**config.mk**
```make
export PLATFORM = asap7
export DESIGN_NAME = ring_rr_arbiter
export DESIGN_NICKNAME = d
export VERILOG_FILES = /design/src/rtl/ring_rr_arbiter.sv
export SDC_FILE = /design/constraint.sdc
export NUM_CORES = 1
export LEC_CHECK = 0
export BUFFER_PORTS_ARGS = -buffer_cell BUFx2_ASAP7_75t_R
export CAP_MARGIN = 20
export CORE_ASPECT_RATIO = 1.25
export CORE_UTILIZATION = 40
export CORNER = BC
export CTS_BUF_LIST = BUFx8_ASAP7_75t_R
export DETAILED_ROUTE_END_ITERATION = 10
export GPL_TIMING_DRIVEN = 0
export PLACE_DENSITY = 0.57
export REMOVE_ABC_BUFFERS = 1
export SLEW_MARGIN = 20
export SYNTH_ARGS = -nofsm -noshare
export SYNTH_HDL_FRONTEND = slang
export SYNTH_SLANG_ARGS = --single-unit
```
**constraint.sdc**
```tcl
# times in ps, capacitances in fF
create_clock -name i_clk -period 870 [get_ports i_clk]
set_input_delay 130.5 -clock i_clk [delete_from_list [all_inputs] [get_ports i_clk]]
set_output_delay 130.5 -clock i_clk [all_outputs]
set_load 1 [all_outputs]
```
**src/rtl/ring_rr_arbiter.sv**
```systemverilog
// ---------------------------------------------------------------------------
// ring_rr_arbiter
// Round-robin arbiter sharing one resource among N requesters. A one-hot
// priority ring marks the highest-priority requester. The ring moves to the
// position just past a requester when that requester's grant ends. An
// optional hold limit forces a release after MAX_HOLD consecutive grant
// cycles so that every requester makes progress.
//
// Parameters
//   N            number of requesters (2..16)
//   MAX_HOLD     maximum consecutive grant cycles, 0 = unlimited (0..255)
// Ports
//   i_clk          rising-edge clock
//   i_asyncresetn  asynchronous active-low reset
//   i_req          per-requester request level, bit i = requester i
//   o_gnt          registered one-hot grant, all-zero when idle
//   o_gnt_valid    registered, high when o_gnt is non-zero
//   o_gnt_id       binary index of the granted requester, 0 when idle
//   o_ptr          one-hot priority ring
// ---------------------------------------------------------------------------
module ring_rr_arbiter #(
   parameter int N        = 8,
   parameter int MAX_HOLD = 16
) (
   input  logic                 i_clk,
   input  logic                 i_asyncresetn,
   input  logic [N-1:0]         i_req,
   output logic [N-1:0]         o_gnt,
   output logic                 o_gnt_valid,
   output logic [$clog2(N)-1:0] o_gnt_id,
   output logic [N-1:0]         o_ptr
);

   localparam int IDW = $clog2(N);
   localparam int CW  = (MAX_HOLD > 0) ? $clog2(MAX_HOLD + 1) : 1;
   localparam logic [N-1:0]  ONE       = {{(N-1){1'b0}}, 1'b1};
   localparam logic [CW-1:0] HOLD_LAST = CW'((MAX_HOLD > 0) ? (MAX_HOLD - 1) : 0);

   typedef enum logic [0:0] {
      ST_IDLE  = 1'b0,
      ST_GRANT = 1'b1
   } state_t;

   state_t          r_state;
   logic [N-1:0]    r_gnt;
   logic            r_gnt_valid;
   logic [IDW-1:0]  r_gnt_id;
   logic [N-1:0]    r_ptr;
   logic [CW-1:0]   r_cnt;

   logic [IDW-1:0]  w_ptr_idx;
   logic [IDW-1:0]  w_pick_idx;
   logic [N-1:0]    w_pick_onehot;
   logic            w_found;
   logic            w_hold_done;
   logic            w_release;
   logic [CW-1:0]   w_cnt_next;

   // Binary index of the ring bit; the ring is one-hot so OR-ing is exact.
   always_comb begin
      w_ptr_idx = '0;
      for (int i = 0; i < N; i++) begin
         w_ptr_idx = w_ptr_idx | (r_ptr[i] ? IDW'(i) : '0);
      end
   end

   // First requesting index at or after the ring position, wrapping N-1 -> 0.
   always_comb begin
      int  s;
      int  j;
      logic sel;
      s             = 0;
      j             = 0;
      sel           = 1'b0;
      w_found       = 1'b0;
      w_pick_idx    = '0;
      w_pick_onehot = '0;
      for (int k = 0; k < N; k++) begin
         s   = int'(w_ptr_idx) + k;
         j   = (s >= N) ? (s - N) : s;
         // Only the first hit in search order may contribute.
         sel = !w_found && i_req[j];
         w_pick_idx    = w_pick_idx    | (sel ? IDW'(j) : '0);
         w_pick_onehot = w_pick_onehot | (sel ? (ONE << j) : '0);
         w_found       = w_found | sel;
      end
   end

   // Release decision and hold-counter next value while granting.
   always_comb begin
      w_hold_done = (MAX_HOLD > 0) && (r_cnt == HOLD_LAST);
      w_release   = !i_req[r_gnt_id] || w_hold_done;
      w_cnt_next  = (MAX_HOLD > 0) ? (r_cnt + CW'(1)) : '0;
   end

   // Arbitration state machine with registered grant outputs and ring.
   always_ff @(posedge i_clk or negedge i_asyncresetn) begin
      if (!i_asyncresetn) begin
         r_state     <= ST_IDLE;
         r_gnt       <= '0;
         r_gnt_valid <= 1'b0;
         r_gnt_id    <= '0;
         r_ptr       <= ONE;
         r_cnt       <= '0;
      end else begin
         case (r_state)
            ST_IDLE: begin
               if (w_found) begin
                  r_gnt       <= w_pick_onehot;
                  r_gnt_valid <= 1'b1;
                  r_gnt_id    <= w_pick_idx;
                  r_cnt       <= '0;
                  r_state     <= ST_GRANT;
               end else begin
                  r_gnt       <= '0;
                  r_gnt_valid <= 1'b0;
                  r_gnt_id    <= '0;
                  r_cnt       <= '0;
                  r_state     <= ST_IDLE;
               end
            end
            ST_GRANT: begin
               if (w_release) begin
                  r_gnt       <= '0;
                  r_gnt_valid <= 1'b0;
                  r_gnt_id    <= '0;
                  r_cnt       <= '0;
                  // Rotating the grant itself gives (GNT_ID+1) mod N.
                  r_ptr       <= {r_gnt[N-2:0], r_gnt[N-1]};
                  r_state     <= ST_IDLE;
               end else begin
                  r_cnt       <= w_cnt_next;
                  r_state     <= ST_GRANT;
               end
            end
            default: begin
               r_state     <= ST_IDLE;
               r_gnt       <= '0;
               r_gnt_valid <= 1'b0;
               r_gnt_id    <= '0;
               r_ptr       <= ONE;
               r_cnt       <= '0;
            end
         endcase
      end
   end

   assign o_gnt       = r_gnt;
   assign o_gnt_valid = r_gnt_valid;
   assign o_gnt_id    = r_gnt_id;
   assign o_ptr       = r_ptr;

endmodule

```
After elaboration in Yosys (flattened, before gate mapping)
Cells that the tools add are included.
{"block": "classes", "n_addsub": 16, "mul": 0, "n_div": 0, "magnitude_cmp": 17, "eq_ne": 2, "shifts": 8, "n_mux": 70, "bitwise_logic": 28, "n_reduce_logical": 17}
{"operator": "less-than comparator 32 x 5 -> 1 bit, second input constant", "count": 8}
{"operator": "2-to-1 mux 32 bit", "count": 8}
{"operator": "<< shifter 1 x 32 -> 8 bit, first input constant", "count": 8}
{"operator": "2-to-1 mux 8 bit", "count": 10}
{"operator": "bitwise OR 8 bit", "count": 7}
{"operator": "2-to-1 mux 3 bit", "count": 14}
{"operator": "subtractor 4 x 4 -> 5 bit, second input constant", "count": 7}
{"operator": "bitwise OR 3 bit", "count": 10}
{"operator": ">= comparator 4 bit, second input constant", "count": 7}
{"operator": "binary-select mux 1 bit (select 3 bit)", "count": 9}
{"operator": "2-to-1 mux 1 bit", "count": 21}
{"operator": "adder 3 x 3 -> 4 bit, second input constant", "count": 4}
{"operator": "case mux 8 bit (2 select lines)", "count": 1}
{"operator": "case mux 5 bit (2 select lines)", "count": 1}
{"operator": "adder 3 x 2 -> 4 bit, second input constant", "count": 2}
{"operator": "logical NOT 1 bit", "count": 8}
{"operator": "logical AND 1 bit", "count": 7}
{"operator": "bitwise OR 1 bit", "count": 7}
{"operator": "case mux 3 bit (2 select lines)", "count": 1}
{"operator": "adder 5 x 1 -> 5 bit, second input constant", "count": 1}
{"operator": "equality test 5 x 4 -> 1 bit, second input constant", "count": 1}
{"operator": "2-to-1 mux 5 bit", "count": 1}
{"operator": "subtractor 3 x 4 -> 5 bit, second input constant", "count": 1}
{"operator": "adder 3 x 1 -> 4 bit, second input constant", "count": 1}
{"operator": "11 further kinds", "count": 13}
{"block": "word_totals", "regBits": 26, "latchBits": 0, "ram_bits": 0, "rom_bits": 0, "output_inout_bits": 20, "memories": 0}

Depth between registers and ports, before layout
Gate-level depths: netlist (run 1).
{"block": "logic_depth", "word_depth": 36, "ltp_mapped": 12, "mapped_depth_nobuf": 9}

Worst setup path after synthesis (run 1)
Ideal clock, no wire load.
{"block": "synth_timing", "kind": "input-to-reg", "from": "input port i_req[1]", "to": "register r_gnt[6] (netlist: o_gnt[6])", "setup_time_ps": 5.9, "arrival_ps": 333.3, "path_slack_ps": 530.8, "cell_stages": 9, "path_cell_list": "INVx1 > AND4x1 > OR4x1 > OR3x1 > AND4x2 > AO222x2 > AO221x1 > AO221x1 > AO222x2"}
{"block": "synth_between", "elab_chain_len": 27}
{"item": "start: declaration", "line": "27", "text": "input logic [N-1:0] i_req,"}
{"item": "binary-select mux 1 bit (select 3 bit)", "line": "82", "text": "sel = !w_found && i_req[j];"}
{"item": "2-to-1 mux 1 bit (not written as such) (2 in a row)", "line": "82"}
{"item": "logical NOT 1 bit", "line": "82"}
{"item": "logical AND 1 bit", "line": "82"}
{"item": "bitwise OR 1 bit", "line": "85", "text": "w_found = w_found | sel;"}
{"item": "logical NOT 1 bit", "line": "82"}
{"item": "logical AND 1 bit", "line": "82"}
{"item": "bitwise OR 1 bit", "line": "85"}
{"item": "[10 not listed]"}
{"item": "logical AND 1 bit", "line": "82"}
{"item": "bitwise OR 1 bit", "line": "85"}
{"item": "logical NOT 1 bit", "line": "82"}
{"item": "logical AND 1 bit", "line": "82"}
{"item": "2-to-1 mux 8 bit", "line": "84", "text": "w_pick_onehot = w_pick_onehot | (sel ? (ONE << j) : '0);"}
{"item": "bitwise OR 8 bit", "line": "84"}
{"item": "2-to-1 mux 8 bit", "line": "108", "text": "if (w_found) begin"}
{"item": "case mux 8 bit (2 select lines)", "line": "106", "text": "case (r_state)"}
{"item": "end signal: assignment", "line": "109", "text": "r_gnt <= w_pick_onehot;"}
{"item": "end: declaration", "line": "45", "text": "logic [N-1:0] r_gnt;"}
Parallel ways exist; a longest one is shown, timed or not. The select of a mux whose other input is x is not followed.
A chain may end at the register's enable or synchronous reset.

Worst setup path in the final report (run 1)
{"block": "layout_timing", "from": "register r_ptr[5] (netlist: o_ptr[5])", "to": "register r_gnt[2] (netlist: o_gnt[2])"}
{"block": "layout_between", "elab_chain_len": 33}
{"item": "start: declaration", "line": "48", "text": "logic [N-1:0] r_ptr;"}
{"item": "start signal: assignment", "line": "129", "text": "r_ptr <= {r_gnt[N-2:0], r_gnt[N-1]};"}
{"item": "2-to-1 mux 3 bit (*)", "line": "63", "text": "w_ptr_idx = w_ptr_idx | (r_ptr[i] ? IDW'(i) : '0);"}
{"item": "bitwise OR 3 bit (*) (3 in a row)", "line": "63"}
{"item": "adder 3 x 1 -> 4 bit, or another cell as far along", "line": "79", "text": "s = int'(w_ptr_idx) + k;"}
{"item": "subtractor 4 x 4 -> 5 bit, or another cell as far along", "line": "80", "text": "j = (s >= N) ? (s - N) : s;"}
{"item": "2-to-1 mux 32 bit / binary-select mux 1 bit (select 3 bit) (equally long branches)", "line": "80, 82"}
{"item": "binary-select mux 1 bit (select 3 bit) / 2-to-1 mux 1 bit (equally long branches)", "line": "82"}
{"item": "2-to-1 mux 1 bit (not written as such)", "line": "82"}
{"item": "2-to-1 mux 1 bit (not written as such) / logical NOT 1 bit (equally long branches)", "line": "82"}
{"item": "[15 not listed]"}
{"item": "logical AND 1 bit", "line": "82"}
{"item": "bitwise OR 1 bit", "line": "85"}
{"item": "logical NOT 1 bit", "line": "82"}
{"item": "logical AND 1 bit", "line": "82"}
{"item": "2-to-1 mux 8 bit", "line": "84"}
{"item": "bitwise OR 8 bit", "line": "84"}
{"item": "2-to-1 mux 8 bit (*)", "line": "108"}
{"item": "case mux 8 bit (2 select lines) (*)", "line": "106"}
Every way passes the cells marked *; elsewhere a longest branch is shown, timed or not. The select of a mux whose other input is x is not followed.

==> results of run 1 <==
==> layout make-up <==
type	instances	area, µm²
Inverter	29	1.268
Timing Repair Buffer	29	2.114
Fill cell	556	51.38
Tie cell	26	1.137
Clock buffer	4	0.6998
Multi-Input combinational cell	234	26.27
Tap cell	80	2.333
Sequential cell	26	9.856
==> logic make-up after synthesis <==
kind of cell              synth area share
buffers and inverters              0.07425
other                             0.001119
and+or+nand+nor                     0.3664
xor gates and xnor gates          0.008209
DFF                                 0.2522
AOI/OAI and AO/OA                   0.2978
==> registers in the layout, indices dropped and copies added (netlist names) <==
register and flops:
o_ptr 8, r_cnt 5, o_gnt_valid 1, r_state 1, o_gnt 8, o_gnt_id 3
==> path summary, 6_finish.rpt <==
kind                       slack (ps)  depth (start not counted)           to          start
max reg2reg                       504                          9     o_gnt[2]       o_ptr[5]
min reg2reg                        39                          1  o_gnt_valid    o_gnt_valid
min                                39                          1  o_gnt_valid    o_gnt_valid
max in group asynchronous         718                          1     o_ptr[0]  i_asyncresetn
min in group asynchronous         104                          1     o_ptr[3]  i_asyncresetn
max                               504                          9     o_gnt[2]       o_ptr[5]
==> worst max-delay path, delay by kind of cell (launching register included) <==
kind	cells	cell delay (ps)
AOI/OAI and AO/OA	4	88
and+or+nand+nor	5	189
DFF	1	65
==> metrics by stage <==
step | utilization | hold WS (ps) | cell area, µm² | cells
after floorplan | - | 36.98 | 38.53 | 315
after global placement | 0.4521 | 38.51 | 42.98 | 424
after detailed placement | 0.4521 | 39.11 | 42.98 | 424
after CTS | 0.4595 | 39.35 | 43.68 | 428
after global routing | 0.4595 | 40.35 | 43.68 | 428
final | 0.4595 | 38.91 | 43.68 | 428
==> layer usage <==
metal / track usage / vias up
M2: 0.1779 / 1837
M5: 0.02058 / 0
M3: 0.1996 / 215
M7: 0 / -
M4: 0.008911 / 26
M6: 0 / 0
M1: - / 1231
==> placed cells by master, fill, tap and decap left out, types with 4 or more instances in the layout <==
cell type / n
INVx1: 29
BUFx2: 29
NAND2x1: 26
DFFASRHQNx1: 26
TIEHIx1: 26
AND2x2: 22
OR3x1: 18
AO221x1: 18
OA21x2: 15
AND3x1: 14
OR2x2: 12
AO21x1: 12
OR4x1: 11
AND4x1: 9
OA211x2: 7
OA33x2: 7
AO32x1: 7
AO222x2: 7
NOR2x1: 6
OAI21x1: 5
AND4x2: 4
BUFx8: 4
==> cell usage after synthesis, types with 9 or more instances <==
cell type | number | area share
AO21x1 | 12 | 0.027
OA21x2 | 15 | 0.039
DFFASRHQNx1 | 26 | 0.25
OR3x1 | 18 | 0.040
NAND2x1 | 26 | 0.058
AND2x2 | 22 | 0.049
INVx1 | 29 | 0.032
OR4x1 | 11 | 0.029
AND4x1 | 9 | 0.024
OR2x2 | 12 | 0.027
AO221x1 | 18 | 0.067
AND3x1 | 14 | 0.031
==> power by group through the flow <==
stage               Combinational, mW  Sequential [mW]  Clock, mW
finish                          0.402           0.0945     0.0351
global route                    0.418           0.0966     0.0367
CTS                             0.400           0.0948     0.0355
detailed placement              0.399           0.0955          0
global placement                0.398           0.0956          0
floorplan                       0.341           0.0907          0
==> metrics.md, run 1 <==
| Metric | Value |
|---|---|
| Cell Area, Synth | approximately 40 µm² |
| Sequential power share | 0.178 |
| Final net count | 359 |
| Peak supply drop | 2.474 mV |
| Net switching power | 260.6 µW |
| Seq/Total Area, Yosys | 0.2522 |
| Worst setup SP type | flip-flop |
| Worst skew pair latency | 36 ps |
| Setup Fix Bufs, Post-CTS | 0 |
| Critical-path cell list | AND4x1 > NAND2x1 > OA33x2 > NAND2x2 > AND4x2 > AND3x1 > AO32x1 > AOI211x1 > OAI22x1 |
| Worst Hold Class | flip-flop to flip-flop |
| Gate Count Post-Synth | 305 |
| Longest Clk Path Bufs | 2 |
| YS warnings | 1 |
| Routed len/inst | 2.276 µm |
| Yosys reg bits | 26 |
| Largest net degree at the start of global routing | 27 |
| Top Layer Used | M5 |
| Cell Pwr Density | ~12000 nW/µm² |
| CTS buffer count | 3 |
| Clk root buf | BUFx8 |
| Area added between synthesis and finish | 11.79% |
| Critical path arrival | 387 ps |
| Depth of the CTS H-tree | 1 |
| M2 WL | 343 µm |
| CP peak stage delay | 74 ps |
| Number of global-route vias before repair | roughly 3000 |
| Critical path peak fanout | 17 |
| Top_reg_cell synth | DFFASRHQNx1 |
| Syn avg cell area | 0.1281 µm² |
| First-pass GRT wire length | between 1.5 and 2 mm |
| Slowest cell on crit path | AND4x1 |
| Skew final | ~2.1 ps |
| Final setup viols | 0 |
| Relative slew slack | 0.6341 |
| Post-route ant nets | 0 |
| Peak Freq | 2732 MHz |
| Dpl ws | between 500 and 600 ps |
| Power share of the combinational group | 0.756 |
| Post-cts hold buffer count | 0 |
| Synth cell types | 41 |
| Routed WL | 974 µm |
| WL M4 | 74 µm |
| GRT Residual Overflow | 0 |
| Synth async-reset ratio | 1.000 |
| Standard-cell row count | 40 |
| Pint | 270.6 µW |
| Drt drc | 0 |
| Final Max Slew Viols | 0 |
| Port buffer count | 29 |
| Clk network pwr share | 0.066 |
| Global Route Usage Sum | 0.08493 |
| Post-route setup slack | between 500 and 600 ps |
| Total power | 531.3 µW |
| RSZ-0062 raised after global routing | no |
| Worst setup path class | flip-flop to flip-flop |
| Final hold viol count | 0 |
| Switch share | 0.4906 |
| Static leakage | ~24 nW |
| Critical path capture point type | flip-flop |
| # IOs | 30 |
| Min Tclk post-route | roughly 370 ps |
| Outcome | complete, no violations |
| Final TNS setup | 0 ps |
| Max cap viols | 0 |
| Die width | 10.84 µm |
| Worst-Margin Slew | 117.1 ps |
| Detailed-placement wirelength estimate | 775.2 µm |
| DR pass1 iterations | 4 |
| Core area | 95.06 µm² |
| Reg clk slew, reported paths | 14 ps |
| Detailed Route Iter0 Violations | 109 |
| Ratio of cells with drive above 1 in the final layout | 0.3506 |
| CTS tree | done |
| Die Ht | 13.05 µm |
| Via count | 3309 |
| Clk sinks | 26 |
| N_diodes | 0 |
| Drt via density | 7.731 |
| Final Wtd Congestion | 0.5321 |
| Die area | 141.5 µm² |
| Post-CTS resize count | 0 |
| M3 wire len | roughly 540 µm |
| Final Cycle Share | 0.4208 |
| Worst Path Required | just under 900 ps |
| Initial Util | 0.4110 |
Power figures use the tool's default switching activity.
==> run 2: changes to the inputs <==
--- a/config.mk
+++ b/config.mk
@@ -5,6 +5,7 @@
 export SDC_FILE = /design/constraint.sdc
 export NUM_CORES = 1
 export LEC_CHECK = 0
+export ABC_AREA = 1
 export BUFFER_PORTS_ARGS = -buffer_cell BUFx2_ASAP7_75t_R
 export CAP_MARGIN = 20
 export CORE_ASPECT_RATIO = 1.25
@@ -13,7 +14,7 @@
 export CTS_BUF_LIST = BUFx8_ASAP7_75t_R
 export DETAILED_ROUTE_END_ITERATION = 10
 export GPL_TIMING_DRIVEN = 0
-export PLACE_DENSITY = 0.57
+export PLACE_DENSITY = 0.58
 export REMOVE_ABC_BUFFERS = 1
 export SLEW_MARGIN = 20
 export SYNTH_ARGS = -nofsm -noshare
==> constraint.sdc (replaced) <==
# times in ps, capacitances in fF
create_clock -name i_clk -period 314 [get_ports i_clk]
set_input_delay 47.1 -clock i_clk [delete_from_list [all_inputs] [get_ports i_clk]]
set_output_delay 47.1 -clock i_clk [all_outputs]
set_load 1 [all_outputs]
==> run 2 against run 1 <==
  * Synthesized area up 31%
  * The run now ends with setup timing unresolved
  * Non-clock buffer count increased by 58
  * Register-to-register slack worse by 510 ps
  * Hold slack worse by 16 ps
  * Maximum frequency is 13% higher
  * Routed wire length up 14%
  * Cell count grew 47%
  * Clock-buffer cell count did not move
==> metrics.md, run 2 <==
| Metric | Value |
|---|---|
| Outcome | finished, violations left |
| Failing checks | setup timing |
| Ratio of cells with drive above 1 in the final layout | 0.2801 (-0.07043) |
| Drt via density | 6.138 (-21%) |
| Global Route Usage Sum | 0.07775 (-0.007177) |
| Number of global-route vias before repair | 3764 (+26%) |
| Yosys reg bits | 26 (unchanged) |
| Top cell type's share of synthesized area | 0.1928 (-0.05948) |
| Gate Count Post-Synth | 442 (+45%) |
| Seq/Total Area, Yosys | 0.1928 (-0.05948) |
| Peak Freq | 3086 MHz (+13%) |
| Clk root buf | BUFx8 |
| Initial Util | 0.4099 (-0.001148) |
| Standard-cell row count | 46 (+15%) |
| Routed WL | 1.110 mm (+14%) |
| Port buffer count | 29 (unchanged) |
| Final Max Slew Viols | 0 (unchanged) |
| Longest Clk Path Bufs | 2 (unchanged) |
| Via count | 3873 (+17%) |
| Detailed-placement wirelength estimate | 812.2 µm (+4.8%) |
| Most frequent cell after synthesis | NAND2x1 |
| Crit. Startpoint | o_ptr[3] |
| Critical-path cell list | NAND2x2 > BUFx6f > NOR2x2 > XOR2x2 > BUFx6f > NAND2x2 > AOI21x1 > NOR2x1 > NOR2x2 > BUFx6f > NAND3x2 > NAND2x1 > NOR2x1 > NAND2x1 > NOR2x1 > NAND2x1 > OAI21x1 > NAND2x1 |
| Placed cells | 569 (+34%) |
| Final setup viols | 12 (+12) |
| Relative slew slack | 0.6043 (-0.02977) |
| Die Ht | 14.64 µm (+12%) |
| RSZ-0062 raised after global routing | yes |
| Worst setup path class | flip-flop to flip-flop |
| Worst setup SP type | flip-flop |
| Critical path arrival | 347 ps (-40 ps) |
| Post-route ant nets | 0 (unchanged) |
| CP peak stage delay | 52 ps (-22 ps) |
| Register Area | 9.856 µm² (unchanged) |
| Critical path capture point type | flip-flop |
| Clk sinks | 26 (unchanged) |
| Post-route setup slack | -10.08 ps (-514.0 ps) |
| Skew final | 2.234 ps (+0.09121 ps) |
| Crit path top cell by count | NAND2x1 |
| Detailed Route Iter0 Violations | 29 (-73%) |
| Top cell type by total area after synthesis | DFFASRHQNx1 |
| Synth cell types | 23 (-44%) |
| Commonest non-fill, non-tap cell in the layout | NAND2x1 |
| Most frequent cells in the layout | 84 x NAND2x1, 52 x INVx1, 48 x NOR2x1 |
| Synth area leaders | DFFASRHQNx1 19%, NAND2x1 15%, NOR3x1 10% |
| Routed len/inst | 1.759 µm (-23%) |
| GRT Residual Overflow | 0 (unchanged) |
| FF-to-FF Start | o_ptr[3] |
| Fin cells | 631 (+47%) |
| CTS buffer count | 3 (unchanged) |
| Final hold viol count | 0 (unchanged) |
| Final Cycle Share | 1.032 (+0.6113) |
| DR pass1 iterations | 3 (-1) |
| Min Tclk post-route | 324.1 ps (-42.02 ps) |
| Layout filler cell count | 685 (+23%) |
| Synth async-reset ratio | 1.000 (unchanged) |
| Critical path peak fanout | 8 (-9) |
| Area added between synthesis and finish | 25.32% |
| Final Wtd Congestion | 0.5196 (-2.3%) |
| Slowest cell on crit path | DFFASRHQNx1 |
| Max cap viols | 0 (unchanged) |
| Depth of the CTS H-tree | 1 (unchanged) |
| Multi-input gate area | 38.83 µm² (+48%) |
| N_diodes | 0 (unchanged) |
| Post-cts hold buffer count | 0 (unchanged) |
| Die width | 12.11 µm (+12%) |
| Worst Hold Class | input pin to asynchronous set/reset pin |
| Top_reg_cell synth | DFFASRHQNx1 |
| Drt drc | 0 (unchanged) |
| CTS tree | done |
| Die area | 177.3 µm² (+25%) |
| # IOs | 30 (unchanged) |
| Final net count | 550 (+53%) |
| Final TNS setup | -71.80 ps (-71.80 ps) |
| Worst skew pair latency | 36 ps (about the same) |
| Worst Path Required | 337 ps (-554 ps) |
| Syn avg cell area | 0.1157 µm² (-9.7%) |
| Fin area | 64.08 µm² (+47%) |
| Post-placement cell area | 55.49 µm² (+29%) |
| Core area | 124.7 µm² (+31%) |
| Cell Area, Synth | 51.13 µm² (+31%) |
| First-pass GRT wire length | 1.815 mm (+17%) |
| Reg clk slew, reported paths | 13 ps (about the same) |
| Synth cell count leaders | 88 x NAND2x1, 56 x INVx1, 56 x NOR2x1 |
| Largest net degree at the start of global routing | 27 (unchanged) |
| Worst-Margin Slew | 126.6 ps (+9.526 ps) |
| YS warnings | 1 (unchanged) |
## run 2: changes by cell type in the layout (fill, tap and decap cells not counted), moves of 23 or more
cell	change
NOR3x1	+28
NAND3x1	+25
OAI21x1	+36
BUFx3	+37
NOR2x1	+42
NAND2x1	+58
INVx1	+23
## run 2: cell type report
| cell class | instances | area share |
|---|---|---|
| Multi-Input combinational cell | 339 | 0.6059 |
| Sequential cell | 26 | 0.1538 |
| Timing Repair Buffer | 87 | 0.1295 |
| Tap cell | 92 | 0.04187 |
| Inverter | 57 | 0.04027 |
| Tie cell | 26 | 0.01775 |
| Clock buffer | 4 | 0.01092 |
## run 2: metal layers
| metal | vias to the layer above | global-route usage | wire, µm |
|---|---|---|---|
| M1 | 1577 | - | - |
| M2 | 2156 | 0.1664 | 420 |
| M3 | 119 | 0.1826 | 622 |
| M4 | 21 | 0.004011 | 43 |
| M5 | 0 | 0.01750 | 23 |
| M6 | 0 | 0 | 0 |
| M7 | - | 0 | 0 |
## run 2: worst paths after layout
kind	endpoint	slack, ps	depth (start not counted)
hold / removal	o_gnt[0]	23	1
max in group asynchronous	o_ptr[0]	252	1
min in group i_clk	o_gnt_valid	40	1
setup reg to reg	o_gnt[0]	-10	18
hold reg to reg	o_gnt_valid	40	1
setup / recovery	o_gnt[0]	-10	18
## run 2: worst max-delay path: cells and delay by family (launching register included)
family                 cells  cell delay (ps)
flip-flops                 1               52
AO/OA/AOI/OAI              2               19
AND/OR/NAND/NOR           12              140
XOR/XNOR                   1               40
buffers and inverters      3               52
## run 2: cell families (layout without fill, tap and decap cells)
kind of cell,count (synthesis),in the layout,share of synthesized area
xor gates and xnor gates,6,6,0.01882
AOI/OAI and AO/OA,93,93,0.1970
DFF,26,26,0.1928
and+or+nand+nor,240,240,0.5113
buffers and inverters,76,148,0.07927
other,1,26,0.0008554
## run 2: stage by stage
step           hold WS [ps]  setup slack [ps]    util
5_1_grt               23.56            -22.82  0.5137
3_5_place_dp          38.42            -344.2  0.4448
6_report              23.21            -10.08  0.5137
4_1_cts               22.95            -12.36  0.5048
3_3_place_gp          38.42            -339.3  0.4448
2_1_floorplan         21.31            -266.5       -
## run 2: what timing repair did
action / in CTS / in global routing
gates cloned: 4 / 0
setup buffers: 45 / 10
pin swaps: 47 / 26
setup endpoints to repair: 13 / 13
hold endpoints to repair: 0 / 0
gates resized for setup: 41 / 4
Power of run 2 is left out: the tool's default activity adds up to more than one toggle a clock period on the data nets, which glitch-free logic cannot reach.
